[src/rtl/psw_key_scanner.sv]
// -----------------------------------------------------------------------------
// psw_key_scanner
//
// Front-end for the AP600 calculator push-switch bank. The four raw active-low
// 5-bit switch buses are inverted, passed through a two-flop synchroniser and
// debounced by a small FSM that accepts exactly one key at a time. Every
// accepted press produces a one-cycle key event for the calculator core and
// starts a short buzzer click.
//
// Parameters
//   DB_LEN   : consecutive stable cycles needed to accept a press or a release
//              (1..255)
//   BEEP_LEN : cycles the beep output stays high per accepted key (0 = off)
//
// Ports
//   clk       in   system clock
//   reset     in   synchronous, active-low reset
//   pswA..D   in   5-bit push-switch buses, active-low (0 = pressed)
//   key_valid out  one-cycle pulse, key event valid this cycle
//   key_idx   out  key index 0..19 (A[b]=b, B[b]=5+b, C[b]=10+b, D[b]=15+b)
//   is_digit  out  key is a numeric key
//   digit     out  digit value when is_digit=1, else 0
//   beep      out  buzzer click, active-high
//   busy      out  high whenever the FSM is not idle
// -----------------------------------------------------------------------------
module psw_key_scanner #(
   parameter int DB_LEN   = 1,
   parameter int BEEP_LEN = 8
) (
   input  logic       clk,
   input  logic       reset,
   input  logic [4:0] pswA,
   input  logic [4:0] pswB,
   input  logic [4:0] pswC,
   input  logic [4:0] pswD,
   output logic       key_valid,
   output logic [4:0] key_idx,
   output logic       is_digit,
   output logic [3:0] digit,
   output logic       beep,
   output logic       busy
);

   localparam int          BW     = (BEEP_LEN < 2) ? 1 : $clog2(BEEP_LEN + 1);
   localparam logic [7:0]  DB_THR = 8'(DB_LEN);

   typedef enum logic [1:0] {S_IDLE, S_CHECK, S_HELD, S_REL} state_t;

   // Saturating 8-bit increment for the debounce counter.
   function automatic logic [7:0] sat_inc(input logic [7:0] v);
      return (v == 8'hFF) ? v : v + 8'd1;
   endfunction

   // Keypad layout: {is_digit, digit}. Operator/function keys map to 0.
   function automatic logic [4:0] digit_map(input logic [4:0] idx);
      logic [4:0] r;
      case (idx)
         5'd0:    r = {1'b1, 4'd7};
         5'd1:    r = {1'b1, 4'd8};
         5'd2:    r = {1'b1, 4'd9};
         5'd5:    r = {1'b1, 4'd4};
         5'd6:    r = {1'b1, 4'd5};
         5'd7:    r = {1'b1, 4'd6};
         5'd10:   r = {1'b1, 4'd1};
         5'd11:   r = {1'b1, 4'd2};
         5'd12:   r = {1'b1, 4'd3};
         5'd15:   r = {1'b1, 4'd0};
         default: r = 5'd0;
      endcase
      return r;
   endfunction

   logic [19:0]   press_raw;
   logic [19:0]   sync1_q, sync2_q;
   logic          one_hot, none;
   logic [4:0]    hot_idx;
   logic [7:0]    cnt_inc;

   state_t        state_q, state_d;
   logic [4:0]    cand_q, cand_d;
   logic [7:0]    cnt_q, cnt_d;
   logic          accept;

   logic          key_valid_q;
   logic [4:0]    key_idx_q;
   logic          is_digit_q;
   logic [3:0]    digit_q;
   logic [BW-1:0] beep_cnt_q;
   logic [4:0]    map_d;

   // Bank A occupies the low bits so the bit position equals the key index.
   assign press_raw = ~{pswD, pswC, pswB, pswA};

   always_ff @(posedge clk) begin
      if (!reset) begin
         sync1_q <= '0;
         sync2_q <= '0;
      end else begin
         sync1_q <= press_raw;
         sync2_q <= sync1_q;
      end
   end

   // Exactly-one-set test: clearing the lowest set bit must leave nothing.
   assign none    = (sync2_q == 20'd0);
   assign one_hot = !none && ((sync2_q & (sync2_q - 20'd1)) == 20'd0);
   assign cnt_inc = sat_inc(cnt_q);

   always_comb begin
      hot_idx = 5'd0;
      for (int i = 0; i < 20; i++) begin
         if (sync2_q[i]) hot_idx = 5'(i);
      end
   end

   always_comb begin
      state_d = state_q;
      cand_d  = cand_q;
      cnt_d   = cnt_q;
      accept  = 1'b0;
      case (state_q)
         S_IDLE: begin
            if (one_hot) begin
               cand_d = hot_idx;
               cnt_d  = 8'd1;
               if (DB_LEN == 1) begin
                  accept  = 1'b1;
                  state_d = S_HELD;
               end else begin
                  state_d = S_CHECK;
               end
            end
         end
         S_CHECK: begin
            // Anything other than the same single key aborts; the aborting
            // sample is not reused as the start of a new candidate.
            if (one_hot && (hot_idx == cand_q)) begin
               cnt_d = cnt_inc;
               if (cnt_inc >= DB_THR) begin
                  accept  = 1'b1;
                  state_d = S_HELD;
               end
            end else begin
               state_d = S_IDLE;
            end
         end
         S_HELD: begin
            if (none) begin
               cnt_d   = 8'd1;
               state_d = (DB_LEN == 1) ? S_IDLE : S_REL;
            end
         end
         S_REL: begin
            if (none) begin
               cnt_d = cnt_inc;
               if (cnt_inc >= DB_THR) state_d = S_IDLE;
            end else begin
               state_d = S_HELD;
            end
         end
         default: state_d = S_IDLE;
      endcase
   end

   assign map_d = digit_map(cand_d);

   always_ff @(posedge clk) begin
      if (!reset) begin
         state_q     <= S_IDLE;
         cand_q      <= '0;
         cnt_q       <= '0;
         key_valid_q <= 1'b0;
         key_idx_q   <= '0;
         is_digit_q  <= 1'b0;
         digit_q     <= '0;
         beep_cnt_q  <= '0;
      end else begin
         state_q     <= state_d;
         cand_q      <= cand_d;
         cnt_q       <= cnt_d;
         key_valid_q <= accept;
         if (accept) begin
            key_idx_q  <= cand_d;
            is_digit_q <= map_d[4];
            digit_q    <= map_d[3:0];
         end
         // A new accept reloads the click, restarting an active one.
         if (accept)
            beep_cnt_q <= BW'(BEEP_LEN);
         else if (beep_cnt_q != '0)
            beep_cnt_q <= beep_cnt_q - 1'b1;
      end
   end

   assign key_valid = key_valid_q;
   assign key_idx   = key_idx_q;
   assign is_digit  = is_digit_q;
   assign digit     = digit_q;
   assign beep      = (beep_cnt_q != '0);
   assign busy      = (state_q != S_IDLE);

endmodule

[config.mk]
export PLATFORM = ihp-sg13g2
export DESIGN_NAME = psw_key_scanner
export DESIGN_NICKNAME = d
export VERILOG_FILES = /design/src/rtl/psw_key_scanner.sv
export SDC_FILE = /design/constraint.sdc
export NUM_CORES = 1
export LEC_CHECK = 0
export BUFFER_PORTS_ARGS = -buffer_cell sg13g2_buf_1
export CORE_MARGIN = 18
export CORE_UTILIZATION = 53
export CTS_CLUSTER_SIZE = 6
export DETAILED_ROUTE_END_ITERATION = 7
export HOLD_SLACK_MARGIN = 0.12
export MAX_ROUTING_LAYER = Metal4
export PLACE_DENSITY = 0.76
export SLEW_MARGIN = 20
export SYNTH_ARGS = -nofsm -noshare
export SYNTH_HDL_FRONTEND = slang
export SYNTH_SLANG_ARGS = --single-unit
[constraint.sdc]
create_clock -name clk -period 4.8 [get_ports clk]
set_input_delay 0 -clock clk [delete_from_list [all_inputs] [get_ports clk]]
set_output_delay 0 -clock clk [all_outputs]
set_load 0.005 [all_outputs]
==> flow_summary_export.csv <==
group,metric,value,unit
sta,drv_slew,0,
cts,htree_levels,4,
setup_path,setup.worst_path.end_class,"register",
grt,grt_max_degree,17,
floorplan,dieArea,17240,sq um
logic_synthesis,syn_inst,263,
status,violations,"max-fanout violations",
sta,hold_viol_final,0,
floorplan,initial_core_util,0.5585,
logic_synthesis,ys_ff_latch,60,
setup_path,start_kind,"register",
grt,antenna_found_initial,0,
finish,nets,417,
sta,finalCriticalPeriod,2.291,ns
cts,cts_resized,0,
finish,diodes,0,
logic_synthesis,syn-cell-area,4815,sq um
grt,grt_pass1_wl,11590,um
cts,cts_tree,"built",
cts,cts.reportedPaths.clkPinSlew,0.03,ns
floorplan,die_w,131.3,um
drt,via_per_inst,5.028,
sta,final-setup-viol-count,0,
cts,cts.path.max_buffers,2,
sta,max_freq,436.5,MHz
logic_synthesis,synth_ff_type,"dfrbpq_1",
sta,finClkSkew,0.001931,ns
sta,tightestPinTransition,0.3748,ns
min_path,min_path_type,"in2reg",
power,p_leak,0.1916,uW
floorplan,die_h,131.3,um
drt,vias,1996,
power,ir_worst_vdd,1.436,mV
cts,cts_sinks,60,
cts,cts_buffers,17,
sta,worst_slack,2.509,ns
drt,drtPass1Iterations,5,
setup_path,crit_type,"reg2reg",
logic_synthesis,yosys_warnings,1,
drt,wl_per_cell,17.64,um
grt,grt_use_total,0.08552,
placed_design,place_hpwl,5100,um
finish,syn2layout_area_growth,29.39,%
sta,drv_fanout,1,
drt,first_iter_violations,102,
power,p_per_area,201.2,nW/um^2
finish,layout_common_cells,"dfrbpq_1, tiehi, nor2_1",
setup_path,cp_data_arrival_time,2.50,ns
logic_synthesis,avgSynthCellArea,18.31,sq um
floorplan,ios,35,
setup_path,path_delay_family,"simple AND/OR/NAND/NOR gates",
status,status,"finished, violations left",
sta,rsz0062_at_grt,"false",
finish,multiInputGateArea,1666,sq um
sta,tns,0,ns
drt,ant_nets,0,
setup_path,path_cells,"nor4_2, nand2_1, a221oi_1, and4_1, nand3_1, a22oi_1, nand3_1, a21o_1, a21o_1",
setup_path,critical_path_buf_inv_count,0,
floorplan,nWellTaps,0,
grt,grt-ovfl-total,0,
placed_design,gp_congestion,0.5855,
cts,root_buffer,"buf_4",
cts,insertion_delay,0.33,ns
floorplan,fp.coreArea,8622,sq um
finish,fillCellCount,374,
setup_path,critPathMaxStageDelay,0.41,ns
logic_synthesis,synth.distinct_cells,31,
cts,cts_hold_buffers,21,
setup_path,critPathMaxFanout,8,
sta,max_slew_margin,0.8505,
cts,cts_setup_buffers,0,
sta,finalCritPeriodShare,0.4772,
setup_path,crit_slowest_cell,"a22oi_1",
finish,layout-drive-gt1-share,0.05290,
grt,grt_pass1_vias,1997,
placed_design,dp_worst_setup_slack,2.563,ns
floorplan,rows,24,
placed_design,port_buffers,34,
finish,regArea,2939,sq um
drt,drc_errors,0,
drt,wirelength,7003,um
flow_run,cap_viol_max_count,0,
logic_synthesis,ys_seq_area_frac,0.6104,
setup_path,required,5.01,ns
cell families after synthesis:
kind of cell	synth area share
AO/OA/AOI/OAI	0.09718
XOR/XNOR	0.01809
buffers and inverters	0.04220
flip-flops	0.6104
multiplexers	0.01545
other	0.001507
AND/OR/NAND/NOR	0.2152
registers in the layout, indices dropped and copies added (netlist names):
| signal | flops |
|---|---|
| is_digit | 1 |
| state_q | 1 |
| sync1_q | 20 |
| key_valid | 1 |
| beep_cnt_q | 4 |
| sync2_q | 20 |
| cand_q | 4 |
| digit | 4 |
| key_idx | 5 |
path summary, 6_finish.rpt:
kind	start	endpoint	slack, ns	cells after the start
worst max-delay path	sync2_q[1]	is_digit	2.51	9
worst min-delay path	pswA[0]	sync1_q[0]	0.14	3
worst max register to register	sync2_q[1]	is_digit	2.51	9
worst min register to register	sync1_q[2]	sync2_q[2]	0.26	1
power by group:
group / total (uW) / internal (uW) / switching [uW]
Clock: 387 / 253 / 134
Combinational: 128 / 59.8 / 67.9
Sequential: 738 / 724 / 14.1
Total: 1250 / 1040 / 216
stage by stage:
step	total power [uW]	std cells	instance area [sq um]	util	hold slack, ns
after floorplan	832.6	322	5244	-	0.05585
after global placement	856.5	353	5441	0.6311	0.1139
after detailed placement	860.8	353	5441	0.6311	0.1147
after CTS	1263	395	6198	0.7189	0.1231
after global routing	1308	397	6231	0.7226	0.1207
final	1253	397	6231	0.7226	0.1420
final cells by class:
class | instances | share of cell area
timing repair buffer | 64 | 0.1080
clock buffer | 17 | 0.06290
clock inverter | 4 | 0.003494
sequential | 60 | 0.4718
inverter | 19 | 0.01660
tie | 60 | 0.06989
multi-input combinational | 173 | 0.2673
worst reg2reg max path: stages, from the launching register on:
cell and delay, ns:
dfrbpq_1 0.20, nor4_2 0.27, nand2_1 0.16, a221oi_1 0.21, and4_1 0.23, nand3_1 0.30, a22oi_1 0.41, nand3_1 0.16
a21o_1 0.14, a21o_1 0.10
cells in the mapped netlist, drive strengths merged (4+ instances only):
library cell,count,share of area
mux2,4,0.015
a21o,7,0.018
a22oi,5,0.011
nand2,15,0.023
nor2,42,0.063
xnor2,4,0.012
nor4,5,0.018
dfrbpq,60,0.61
buf,10,0.021
a21oi,13,0.024
nand3,9,0.017
or2,6,0.011
inv,19,0.021
and2,22,0.041
o21ai,18,0.034
layer usage:
layer / track usage / wire [um] / part of all wire / up-vias
Metal2: 0.1676 / 4029 / 0.58 / 828
Metal5: - / 0 / 0 / -
Metal3: 0.08807 / 2785 / 0.40 / 36
Metal1: - / - / - / 1132
Metal4: 0 / 189 / 0.027 / 0
Note: power is estimated with default switching activity, not from simulation.
